## config.mk

```make
export PLATFORM = asap7
export DESIGN_NAME = io_gpio
export DESIGN_NICKNAME = d
export VERILOG_FILES = /design/src/rtl/io_gpio_pkg.sv /design/src/rtl/io_gpio_bank.sv /design/src/rtl/io_gpio.sv
export SDC_FILE = /design/constraint.sdc
export NUM_CORES = 1
export LEC_CHECK = 0
export BUFFER_PORTS_ARGS = -buffer_cell BUFx2_ASAP7_75t_R
export CORE_MARGIN = 1
export CORE_UTILIZATION = 39
export CORNER = TC
export DETAILED_ROUTE_END_ITERATION = 10
export PLACE_DENSITY = 0.66
export REMOVE_ABC_BUFFERS = 1
export SYNTH_ARGS = -nofsm -noshare
export SYNTH_HDL_FRONTEND = slang
export SYNTH_SLANG_ARGS = --single-unit
```

## constraint.sdc

```tcl
# times in ps, capacitances in fF
create_clock -name clk -period 390 [get_ports clk]
set_clock_uncertainty 20 [all_clocks]
set_input_delay 78 -clock clk [delete_from_list [all_inputs] [get_ports clk]]
set_output_delay 78 -clock clk [all_outputs]
set_load 0.5 [all_outputs]
```

## src/rtl/io_gpio_pkg.sv

```systemverilog
`default_nettype none
// ============================================================================
// Module   : io_gpio_pkg
// Purpose  : Shared constants for the io_gpio peripheral: register offsets
//            within a bank, edge-sense encodings and the bank address stride.
// Ports    : none (package)
// Revision : 1.0 - initial release
// ============================================================================
package io_gpio_pkg;

    // Each bank occupies eight consecutive IO addresses.
    localparam int c_bank_stride = 8;

    // Register offsets inside a bank.
    localparam logic [2:0] c_off_dir      = 3'd0;
    localparam logic [2:0] c_off_out      = 3'd1;
    localparam logic [2:0] c_off_outset   = 3'd2;
    localparam logic [2:0] c_off_outclr   = 3'd3;
    localparam logic [2:0] c_off_outtgl   = 3'd4;
    localparam logic [2:0] c_off_in       = 3'd5;
    localparam logic [2:0] c_off_intmask  = 3'd6;
    localparam logic [2:0] c_off_intflags = 3'd7;

    // Interrupt edge-sense selection.
    localparam int c_edge_both = 0;
    localparam int c_edge_rise = 1;
    localparam int c_edge_fall = 2;

endpackage
`default_nettype wire

```

## src/rtl/io_gpio_bank.sv

```systemverilog
`default_nettype none
// ============================================================================
// Module   : io_gpio_bank
// Purpose  : One 8-pin GPIO bank: DIR/OUT/INTMASK registers, atomic
//            set/clear/toggle, input synchroniser, edge detect and W1C flags.
// Ports    : clk, rst (async, active low)
//            i_sel       bank addressed by the current bus cycle
//            i_offset    register offset within the bank
//            i_re/i_we   bus read / write strobes
//            i_wdata     bus write data
//            i_blank     suppress flag setting (post-reset settling)
//            i_pin       raw pad inputs
//            o_rdata     read data, 8'h00 when not selected or not reading
//            o_pin_out   OUT register, o_pin_dir DIR register
//            o_int_pend  OR of (INTFLAGS & INTMASK)
// Revision : 1.0 - initial release
// ============================================================================
module io_gpio_bank
    import io_gpio_pkg::*;
#(
    parameter int         SYNC_STAGES = 2,
    parameter int         EDGE_MODE   = c_edge_both,
    parameter logic [7:0] OUT_RESET   = 8'h00
) (
    input  logic       clk,
    input  logic       rst,
    input  logic       i_sel,
    input  logic [2:0] i_offset,
    input  logic       i_re,
    input  logic       i_we,
    input  logic [7:0] i_wdata,
    input  logic       i_blank,
    input  logic [7:0] i_pin,
    output logic [7:0] o_rdata,
    output logic [7:0] o_pin_out,
    output logic [7:0] o_pin_dir,
    output logic       o_int_pend
);

    logic [7:0]                  r_dir;
    logic [7:0]                  r_out;
    logic [7:0]                  r_mask;
    logic [7:0]                  r_flags;
    logic [SYNC_STAGES-1:0][7:0] r_sync;
    logic [7:0]                  r_prev;

    logic       w_wr;
    logic [7:0] w_in;
    logic [7:0] w_rise;
    logic [7:0] w_fall;
    logic [7:0] w_event;
    logic [7:0] w_set;
    logic [7:0] w_clr;
    logic [7:0] w_rd_mux;

    assign w_wr   = i_sel & i_we;
    assign w_in   = r_sync[SYNC_STAGES-1];
    assign w_rise = w_in & ~r_prev;
    assign w_fall = ~w_in & r_prev;

    always_comb begin
        case (EDGE_MODE)
            c_edge_rise: w_event = w_rise;
            c_edge_fall: w_event = w_fall;
            default:     w_event = w_rise | w_fall;
        endcase
    end

    // A flag set by an edge in the same cycle as its W1C clear survives,
    // because the set term is OR-ed in after the clear mask.
    assign w_set = i_blank ? 8'h00 : w_event;
    assign w_clr = (w_wr && (i_offset == c_off_intflags)) ? i_wdata : 8'h00;

    // Stage 0 takes the raw pad; the last stage is what software sees as IN.
    always_ff @(posedge clk or negedge rst) begin
        if (!rst) begin
            r_sync <= '0;
            r_prev <= '0;
        end else begin
            r_sync <= {r_sync[SYNC_STAGES-2:0], i_pin};
            r_prev <= w_in;
        end
    end

    always_ff @(posedge clk or negedge rst) begin
        if (!rst) begin
            r_dir   <= 8'h00;
            r_out   <= OUT_RESET;
            r_mask  <= 8'h00;
            r_flags <= 8'h00;
        end else begin
            r_flags <= (r_flags & ~w_clr) | w_set;
            if (w_wr) begin
                case (i_offset)
                    c_off_dir:     r_dir  <= i_wdata;
                    c_off_out:     r_out  <= i_wdata;
                    c_off_outset:  r_out  <= r_out | i_wdata;
                    c_off_outclr:  r_out  <= r_out & ~i_wdata;
                    c_off_outtgl:  r_out  <= r_out ^ i_wdata;
                    c_off_intmask: r_mask <= i_wdata;
                    default:       ;
                endcase
            end
        end
    end

    // The atomic-op addresses read back OUT so read-modify-write code works.
    always_comb begin
        w_rd_mux = 8'h00;
        case (i_offset)
            c_off_dir:      w_rd_mux = r_dir;
            c_off_out,
            c_off_outset,
            c_off_outclr,
            c_off_outtgl:   w_rd_mux = r_out;
            c_off_in:       w_rd_mux = w_in;
            c_off_intmask:  w_rd_mux = r_mask;
            c_off_intflags: w_rd_mux = r_flags;
            default:        w_rd_mux = 8'h00;
        endcase
    end

    assign o_rdata    = (i_sel && i_re) ? w_rd_mux : 8'h00;
    assign o_pin_out  = r_out;
    assign o_pin_dir  = r_dir;
    assign o_int_pend = |(r_flags & r_mask);

endmodule
`default_nettype wire

```

## src/rtl/io_gpio.sv

```systemverilog
`default_nettype none
// ============================================================================
// Module   : io_gpio
// Purpose  : GPIO peripheral on the 6-bit IO bus with PORTS banks of 8 pins.
//            Holds address decode, post-reset blanking counter, read-data OR
//            and the registered interrupt output.
// Ports    : clk, rst (async, active low)
//            io_re/io_we  bus strobes, io_addr bus address, io_out write data
//            io_in        read data, 8'h00 when not addressed
//            pin_in       raw pads, pin_out OUT registers, pin_dir DIR regs
//            irq          registered OR of enabled interrupt flags
// Revision : 1.0 - initial release
// ============================================================================
module io_gpio
    import io_gpio_pkg::*;
#(
    parameter int         BASE_ADDR   = 0,
    parameter int         PORTS       = 2,
    parameter int         SYNC_STAGES = 2,
    parameter int         EDGE_MODE   = 0,
    parameter logic [7:0] OUT_RESET   = 8'h00
) (
    input  logic               clk,
    input  logic               rst,
    input  logic               io_re,
    input  logic               io_we,
    input  logic [5:0]         io_addr,
    input  logic [7:0]         io_out,
    output logic [7:0]         io_in,
    input  logic [PORTS*8-1:0] pin_in,
    output logic [PORTS*8-1:0] pin_out,
    output logic [PORTS*8-1:0] pin_dir,
    output logic               irq
);

    // BASE_ADDR is bank aligned, so a bank is selected by io_addr[5:3] alone.
    localparam int         c_first_bank = BASE_ADDR / c_bank_stride;
    // Blank until the first synchronised sample has also reached "prev",
    // so pins already high at reset release cannot look like a rising edge.
    localparam logic [2:0] c_blank_len  = 3'(SYNC_STAGES + 1);

    logic [2:0]       r_blank_cnt;
    logic             w_blank;
    logic [7:0]       w_rdata [PORTS];
    logic [PORTS-1:0] w_int_pend;

    assign w_blank = (r_blank_cnt < c_blank_len);

    // Counts up once after reset and then holds.
    always_ff @(posedge clk or negedge rst) begin
        if (!rst) begin
            r_blank_cnt <= 3'd0;
        end else if (w_blank) begin
            r_blank_cnt <= r_blank_cnt + 3'd1;
        end
    end

    for (genvar p = 0; p < PORTS; p++) begin : g_bank
        localparam logic [2:0] c_bank_sel = 3'(c_first_bank + p);
        logic w_sel;

        assign w_sel = (io_addr[5:3] == c_bank_sel);

        io_gpio_bank #(
            .SYNC_STAGES (SYNC_STAGES),
            .EDGE_MODE   (EDGE_MODE),
            .OUT_RESET   (OUT_RESET)
        ) u_bank (
            .clk        (clk),
            .rst        (rst),
            .i_sel      (w_sel),
            .i_offset   (io_addr[2:0]),
            .i_re       (io_re),
            .i_we       (io_we),
            .i_wdata    (io_out),
            .i_blank    (w_blank),
            .i_pin      (pin_in[p*8 +: 8]),
            .o_rdata    (w_rdata[p]),
            .o_pin_out  (pin_out[p*8 +: 8]),
            .o_pin_dir  (pin_dir[p*8 +: 8]),
            .o_int_pend (w_int_pend[p])
        );
    end

    // Unselected banks drive zero, so a plain OR merges them.
    always_comb begin
        io_in = 8'h00;
        for (int i = 0; i < PORTS; i++) begin
            io_in = io_in | w_rdata[i];
        end
    end

    always_ff @(posedge clk or negedge rst) begin
        if (!rst) begin
            irq <= 1'b0;
        end else begin
            irq <= |w_int_pend;
        end
    end

endmodule
`default_nettype wire
```

==> impl_metrics.yaml, run 1 <==
setup_path:
  critical_path_depth: 5
  worstSetupEndpointType: "output port"
  path_cells: "OA22x2, OR2x2, OA211x2, OAI22x1, BUFx3"
  r2r_end: "g_bank[0].u_bank.o_pin_out[6]"
  slowest_stage: "DFFASRHQNx1"
  worstPathMaxFanout: 3
  worstReg2RegStart: "g_bank[0].u_bank.o_pin_out[6]"
  path_delay_family: "compound AO/OA/AOI/OAI gates"
  worstSetupPathType: "flip-flop to output port"
  max_stage_delay_ps: 69
  cp.arrival_ps: 287
  critPathRequiredTime_ps: 292
  startpoint: "g_bank[0].u_bank.o_pin_dir[5]"
  timing.reg2reg.worst_path_depth: 5
  rrSetupSlack_ps: 154
  start_kind: "flip-flop"
  cp.buffers_inverters: 1
  crit_path_end: "io_in[5]"
finish:
  seq_area_um2: 44.0
  layout_common_cells: "116 x DFFASRHQNx1, 116 x TIEHIx1, 100 x BUFx2"
  fillers: 1233
  syn_to_final_growth_pct: 22.0
  nets: 847
  drive_gt1_share_pct: 35.7
  postLayoutCoreUtil_pct: 48.2
  stdcell_count: 938
  antennaDiodeCount: 0
  multi_input_area_um2: 39.2
drt:
  antenna_left: 0
  drtIter0Drc: 268
  via_per_inst: 7.17
  drtPass1Iterations: 4
  wl_mm: 2.03
  vias: 6725
  wire_per_inst_um: 2.16
  remaining_drc_errors: 0
timing:
  finalSetupViolCount: 0
  fmax_mhz: 2600
  period_needed_ps: 385
  relSlewSlack_pct: 62.2
  max_slew.worst_pin.slew_ps: 121
  hold_viol_final: 0
  fin_crit_sh_pct: 98.7
  slew_viol_final: 0
  rsz0062_at_grt: "yes"
placed_design:
  portBuffers: 74
  hpwl_mm: 1.38
  gp_congestion: 0.570
  post-place-cells: 867
cts:
  clk_root_buffer_cell: "BUFx4"
  cts_made_buffers: 17
  cts_tree: "built"
  cts_htree_levels: 4
  cts_max_path_buffers: 2
  clk_pin_slew_ps: 15
  clock-sinks: 116
  insertion_delay_ps: 84
power_and_ir_drop:
  power.total_uw: 873
  leakage_uw: 0.0796
  max-vdd-ir-drop_mv: 2.67
  power_density_mw_per_mm2: 7890
logic_synthesis:
  synth_seq_cells: 116
  syn_inst: 596
  seq_area_frac_synth_pct: 48.5
  synth_ff_type: "DFFASRHQNx1"
  synth_area_um2: 90.7
  synth_cell_types: 30
  ys_warn_count: 1
  synthArstFlopShare_pct: 100
  avgSynthCellArea_um2: 0.152
die:
  io_pins: 75
  initial_core_util_pct: 39.5
  rows: 56
  coreArea_um2: 229
  die_area_um2: 298
  chipWidth_um: 17.3
  die_h_um: 17.3
grt:
  grt-ovfl-total: 0
  grt_pass1_vias: 5849
  grt.total_usage_pct: 8.35
  grt_max_degree: 46
  grt_pass1_wl_mm: 3.16
hold_path:
  hold_path.class: "input port to async pin"
run_status:
  status: "finished clean"
run:
  maxCapViolations: 0
sequential cells by signal, indices dropped and copies added (netlist names):
signal	flops
g_bank.u_bank.o_pin_out	16
g_bank.u_bank.r_prev	16
g_bank.u_bank.w_in	16
g_bank.u_bank.r_flags	16
g_bank.u_bank.r_mask	16
g_bank.u_bank.r_sync	16
irq	1
r_blank_cnt	3
g_bank.u_bank.o_pin_dir	16
per-layer routing:
metal	track usage, %	vias up	wire, µm
M1	-	2430	-
M2	19.8	3785	765
M3	16.2	447	1010
M4	2.78	63	199
M5	2.29	0	52
M6	0	0	0
M7	0	-	0
how the worst min path moves through the flow:
| stage | slack [ps] | start | end | cells after the start |
|---|---|---|---|---|
| 6_report | 2 | rst | g_bank[1].u_bank.o_pin_out[5] | 2 |
| 5_1_grt | 0.7 | rst | g_bank[1].u_bank.o_pin_dir[2] | 2 |
| 4_1_cts | 4 | rst | g_bank[1].u_bank.o_pin_dir[4] | 2 |
| 3_5_place_dp | 27 | g_bank[1].u_bank.r_sync[3] | g_bank[1].u_bank.w_in[3] | 1 |
| 3_3_place_gp | 27 | g_bank[0].u_bank.r_sync[3] | g_bank[0].u_bank.w_in[3] | 1 |
| 2_1_floorplan | 27 | g_bank[0].u_bank.r_sync[0] | g_bank[0].u_bank.w_in[0] | 1 |
metrics by stage:
| step | setup slack (ps) | setup TNS (ps) | instance area, µm² | hold WS, ps |
|---|---|---|---|---|
| 2_1_floorplan | 44.0 | 0 | 91.5 | 26.6 |
| 3_3_place_gp | -7.60 | -53.9 | 102 | 26.9 |
| 3_5_place_dp | -10.1 | -75.4 | 102 | 26.9 |
| 4_1_cts | 1.77 | 0 | 110 | 4.17 |
| 5_1_grt | -6.02 | -15.4 | 111 | 0.670 |
| 6_report | 5.01 | 0 | 111 | 2.28 |
layout make-up:
type | count | area share (%)
Timing Repair Buffer | 131 | 9.56
Inverter | 78 | 3.11
Clock buffer | 19 | 3.41
Multi-Input combinational cell | 353 | 35.4
Clock inverter | 13 | 1.26
Sequential cell | 116 | 39.7
Tap cell | 112 | 2.95
Tie cell | 116 | 4.58
synth_stat cells (17+ instances only):
| library cell | instances | area, µm² |
|---|---|---|
| DFFASRHQNx1 | 116 | 44.0 |
| AO21x1 | 53 | 4.64 |
| NAND2x1 | 40 | 3.50 |
| BUFx2 | 35 | 2.55 |
| INVx1 | 77 | 3.37 |
| OA22x2 | 23 | 3.35 |
| OAI21x1 | 17 | 1.98 |
| OA21x2 | 37 | 3.78 |
| AO32x1 | 27 | 3.15 |
| AND3x1 | 17 | 1.49 |
| AND2x2 | 25 | 2.19 |
power by group:
group / leakage [µW] / switching [µW] / internal, µW
Sequential: 0.0214 / 22.6 / 312
Clock: 0.00707 / 169 / 217
Combinational: 0.0512 / 75.0 / 77.9
kinds of logic (layout without fill, tap and decap cells):
kind of cell	after synthesis	in the layout	synth area share (%)
compound gates	224	224	29.1
buf+inv	127	241	8.50
flops	116	116	48.5
simple gates	111	111	10.9
xor+xnor	17	18	3.02
other cells	1	116	0.0482
what timing repair did:
item	CTS	global route
pin swaps	1	1
setup endpoints to repair	8	6
resized for setup	1	6
setup buffers	0	5
hold buffers	33	0
hold endpoints to repair	48	0
gates cloned	1	0
No activity file was read; power rests on OpenSTA's default activity.
==> inputs of run 2 (changes only) <==
--- a/config.mk
+++ b/config.mk
@@ -9,6 +9,7 @@
 export CORE_MARGIN = 1
 export CORE_UTILIZATION = 39
 export CORNER = TC
+export CTS_BUF_LIST = BUFx4_ASAP7_75t_R BUFx8_ASAP7_75t_R BUFx16f_ASAP7_75t_R
 export DETAILED_ROUTE_END_ITERATION = 10
 export PLACE_DENSITY = 0.66
 export REMOVE_ABC_BUFFERS = 1
==> impl_metrics.yaml, run 2 (synthesis results as in run 1) <==
run_status:
  status: "finished, violations left"
  violations: "negative setup slack"
finish:
  syn_to_final_growth_pct: 28.0
  nets: 898
  fillers: 1218
  postLayoutCoreUtil_pct: 50.6
  layout_common_cells: "136 x BUFx2, 116 x DFFASRHQNx1, 116 x TIEHIx1"
  multi_input_area_um2: 39.0
  stdcell_count: 989
  antennaDiodeCount: 0
  final_common_cell: "BUFx2"
  seq_area_um2: 44.0
  drive_gt1_share_pct: 39.6
drt:
  wire_per_inst_um: 2.12
  drtIter0Drc: 245
  remaining_drc_errors: 0
  dr_wl_m3_mm: 1.04
  top_layer: "M5"
  antenna_left: 0
  wl_mm: 2.09
  via_per_inst: 7.03
  wl_m2_um: 801
  drtPass1Iterations: 4
  vias: 6953
  route.m4.wl_um: 198
cts:
  insertion_delay_ps: 106
  cts_htree_levels: 4
  clk_root_buffer_cell: "BUFx4"
  cts_max_path_buffers: 2
  cts_tree: "built"
  cts_made_buffers: 17
  clk_pin_slew_ps: 14
  clock-sinks: 116
timing:
  slew_viol_final: 0
  period_needed_ps: 404
  fmax_mhz: 2470
  max_slew.worst_pin.slew_ps: 149
  finalSetupViolCount: 8
  relSlewSlack_pct: 53.3
  fin_crit_sh_pct: 104
  rsz0062_at_grt: "yes"
  layout_setup_ws_ps: -14.2
  hold_viol_final: 0
  fin_hold_ws_ps: 3.81
  tns_ps: -57.7
placed_design:
  gp_congestion: 0.570
  post-place-cells: 867
  hpwl_mm: 1.38
  portBuffers: 74
die:
  rows: 56
  io_pins: 75
  chipWidth_um: 17.3
  coreArea_um2: 229
  die_h_um: 17.3
  initial_core_util_pct: 39.5
  die_area_um2: 298
grt:
  grt_pass1_wl_mm: 3.25
  grt-ovfl-total: 0
  grt.total_usage_pct: 8.61
  grt_pass1_vias: 6144
  grt_max_degree: 45
setup_path:
  max_stage_delay_ps: 69
  path_delay_family: "compound AO/OA/AOI/OAI gates"
  critPathRequiredTime_ps: 292
  cp_common_cell: "OA211x2"
  start_kind: "flip-flop"
  worstSetupPathType: "flip-flop to output port"
  worstPathMaxFanout: 3
  slowest_stage: "DFFASRHQNx1"
  worstSetupEndpointType: "output port"
  path_cells: "NAND2x1, OA211x2, INVx1, OA211x2, OAI22x1, BUFx3"
  cp.buffers_inverters: 2
  cp.arrival_ps: 306
run:
  maxCapViolations: 0
power_and_ir_drop:
  max-vdd-ir-drop_mv: 3.58
  power_density_mw_per_mm2: 8640
  leakage_uw: 0.0869
hold_path:
  hold_path.class: "input port to flip-flop"
run 2: changes by cell type in the layout (fill, tap and decap cells not counted), sizes merged:
cell	previous run	this run
BUF	150	200
INV	90	92
XNOR2	18	17
run 2: per-stage QoR:
stage	worst slack [ps]	power, µW	instance area, µm²
6_report	-14.2	1000	116
5_1_grt	-26.5	1030	116
3_3_place_gp	-7.60	486	102
2_1_floorplan	44.0	433	91.5
3_5_place_dp	-10.1	487	102
4_1_cts	-16.1	1010	115
run 2: cell type report:
class | count | area share [%]
clock buffers | 17 | 4.51
clock inverters | 15 | 1.31
inverters | 78 | 2.96
multi-input cells | 352 | 33.6
flip-flops and latches | 116 | 37.9
well taps | 112 | 2.81
tie cells | 116 | 4.37
repair buffers | 183 | 12.6
run 2: path summary, 6_finish.rpt:
path / depth (start not counted) / end / startpoint / slack, ps
min: 4 / g_bank[1].u_bank.r_sync[4] / pin_in[12] / 4
min reg2reg: 1 / g_bank[0].u_bank.w_in[1] / g_bank[0].u_bank.r_sync[1] / 22
max: 6 / io_in[5] / g_bank[0].u_bank.r_flags[5] / -14
max reg2reg: 5 / g_bank[0].u_bank.o_pin_out[6] / g_bank[0].u_bank.o_pin_out[6] / 155
max in group asynchronous: 4 / g_bank[1].u_bank.w_in[7] / rst / 268
min in group asynchronous: 4 / g_bank[1].u_bank.r_flags[2] / rst / 6
run 2: power breakdown:
part,switching (µW),total [µW],internal (µW),leakage (µW)
clock network,193,501,308,0.00983
registers,20.3,332,312,0.0214
logic,80.9,170,89.3,0.0557
run 2: routing by layer:
layer  up-vias  GRT usage [%]
M7           -              0
M6           0              0
M5           0           2.49
M1        2533              -
M4          60           2.59
M3         428           16.9
M2        3932           20.3
run 2: what timing repair did:
action | CTS | global route
resized for setup | 9 | 0
hold buffers | 65 | 6
setup buffers | 17 | 2
endpoints found under the setup margin | 8 | 8
hold endpoints to repair | 91 | 6
pin swaps | 2 | 0
run 2: worst min-delay path, delay by kind of cell:
| kind | cells | cell delay (ps) |
|---|---|---|
| buf+inv | 4 | 66 |
==> inputs of run 3 (changes only) <==
--- a/config.mk
+++ b/config.mk
@@ -6,12 +6,12 @@
 export NUM_CORES = 1
 export LEC_CHECK = 0
 export BUFFER_PORTS_ARGS = -buffer_cell BUFx2_ASAP7_75t_R
-export CORE_MARGIN = 1
+export CORE_MARGIN = 3
 export CORE_UTILIZATION = 39
 export CORNER = TC
 export CTS_BUF_LIST = BUFx4_ASAP7_75t_R BUFx8_ASAP7_75t_R BUFx16f_ASAP7_75t_R
 export DETAILED_ROUTE_END_ITERATION = 10
-export PLACE_DENSITY = 0.66
+export PLACE_DENSITY = 0.55
 export REMOVE_ABC_BUFFERS = 1
 export SYNTH_ARGS = -nofsm -noshare
 export SYNTH_HDL_FRONTEND = slang
==> impl_metrics.yaml, run 3 (synthesis results as in run 1) <==
run_status:
  status: "finished, violations left"
  violations: "negative setup slack"
setup_path:
  start_kind: "flip-flop"
  r2r_end: "g_bank[0].u_bank.o_pin_out[1]"
  worstSetupPathType: "flip-flop to output port"
  path_cells: "AND2x2, AO21x1, OA22x2, OA21x2, OAI22x1, BUFx3"
  max_stage_delay_ps: 67
  path_delay_family: "compound AO/OA/AOI/OAI gates"
  critPathRequiredTime_ps: 292
  slowest_stage: "DFFASRHQNx1"
  worstSetupEndpointType: "output port"
  cp.buffers_inverters: 1
  worstPathMaxFanout: 3
  rrSetupSlack_ps: 158
  worstReg2RegStart: "g_bank[0].u_bank.o_pin_out[1]"
  timing.reg2reg.worst_path_depth: 5
  cp.arrival_ps: 307
placed_design:
  gp_congestion: 0.523
  hpwl_mm: 1.64
  post_dp_cell_area_um2: 103
  post-place-cells: 871
  portBuffers: 74
grt:
  busiest_layer: "M2"
  m4_usage_pct: 2.03
  grt.total_usage_pct: 6.05
  grt_pass1_wl_mm: 3.47
  grt_max_degree: 43
  m3_usage_pct: 11.8
  grt-ovfl-total: 0
  grt_pass1_vias: 6135
  global_route.usage.m2_pct: 14.0
drt:
  drtPass1Iterations: 4
  antenna_left: 0
  wl_mm: 2.31
  vias: 6992
  remaining_drc_errors: 0
  drtIter0Drc: 215
  wire_per_inst_um: 2.37
  via_per_inst: 7.16
timing:
  finalSetupViolCount: 8
  fmax_mhz: 2470
  rsz0062_at_grt: "yes"
  max_slew.worst_pin.slew_ps: 176
  relSlewSlack_pct: 45.0
  tns_ps: -87.2
  fin_crit_sh_pct: 104
  slew_viol_final: 0
  hold_viol_final: 0
  layout_setup_ws_ps: -14.6
  period_needed_ps: 405
power_and_ir_drop:
  power_frac_clock_pct: 50.2
  power_density_mw_per_mm2: 8650
  power.total_uw: 996
  p_sw_share_pct: 29.4
  power_frac_comb_pct: 16.2
  p_seq_share_pct: 33.6
  leakage_uw: 0.0858
  max-vdd-ir-drop_mv: 3.58
  p_sw_uw: 293
  intPower_uw: 703
run:
  maxCapViolations: 0
die:
  chipWidth_um: 21.3
  die_h_um: 21.3
  coreArea_um2: 226
  initial_core_util_pct: 40.1
  io_pins: 75
  die_area_um2: 452
  rows: 55
finish:
  design_area_um2: 115
  layout_common_cells: "132 x BUFx2, 116 x DFFASRHQNx1, 116 x TIEHIx1"
  final_common_cell: "BUFx2"
  multi_input_area_um2: 39.0
  seq_area_um2: 44.0
  fillers: 1195
  nets: 888
  stdcell_count: 976
  drive_gt1_share_pct: 38.8
  antennaDiodeCount: 0
  postLayoutCoreUtil_pct: 50.9
  syn_to_final_growth_pct: 26.9
cts:
  insertion_delay_ps: 106
  clk_pin_slew_ps: 14
  clock-sinks: 116
  cts_htree_levels: 4
  cts_max_path_buffers: 2
  cts_made_buffers: 17
  cts_tree: "built"
  clk_root_buffer_cell: "BUFx4"
hold_path:
  min_from: "pin_in[14]"
  hold_path_depth: 4
  whs_endpoint: "g_bank[1].u_bank.r_sync[6]"
  hold_path.class: "input port to flip-flop"
-- run 3: through the flow --
stage | setup WS, ps | hold WS, ps
2_1_floorplan | 44.0 | 26.6
3_3_place_gp | -3.80 | 26.7
3_5_place_dp | -7.42 | 27.0
4_1_cts | -15.6 | 0.00860
5_1_grt | -22.3 | 0.270
6_report | -14.6 | 3.46
-- run 3: per-layer routing --
layer	wire (µm)	part of all wire [%]	up-vias
M1	-	-	2511
M2	888	38	3957
M3	1120	48	469
M4	243	11	55
M5	59	2.5	0
M6	0	0	0
M7	0	0	-
-- run 3: repair_timing --
action	4_1_cts	5_1_grt
pin swaps	2	1
hold buffers	58	9
endpoints found under the setup margin	8	8
endpoints found under the hold margin	91	10
setup buffers	5	2
resized for setup	8	1
-- run 3: layout make-up --
type                    instances  area share (%)
multi-input cells             352            33.9
clock buffers                  17            4.55
inverters                      78            3.00
tie cells                     116            4.41
clock inverters                14            1.30
well taps                     110            2.79
repair buffers                173            11.9
flip-flops and latches        116            38.2
-- run 3: worst max-delay path by stage --
stage | start | end | cells after the start
after CTS | g_bank[0].u_bank.r_flags[1] | io_in[1] | 6
final | g_bank[0].u_bank.r_flags[2] | io_in[2] | 6
after detailed placement | io_addr[0] | io_in[1] | 6
after global routing | g_bank[0].u_bank.r_flags[2] | io_in[2] | 6
after floorplan | io_addr[4] | g_bank[1].u_bank.o_pin_dir[0] | 5
after global placement | io_addr[0] | io_in[5] | 6
-- run 3: worst reg2reg max path, stage delays in order, from the launching register on --
cell and delay, ps:
DFFASRHQNx1 72, INVx1 23, AND2x2 26, AO32x1 32
AOI22x1 16, AND3x1 27
-- run 3: power groups by stage --
stage / clock network (µW) / logic [µW] / registers, µW
after detailed placement: 0 / 149 / 340
after floorplan: 0 / 96.9 / 336
after CTS: 507 / 161 / 334
after global routing: 520 / 171 / 336
final: 500 / 161 / 334
after global placement: 0 / 148 / 340
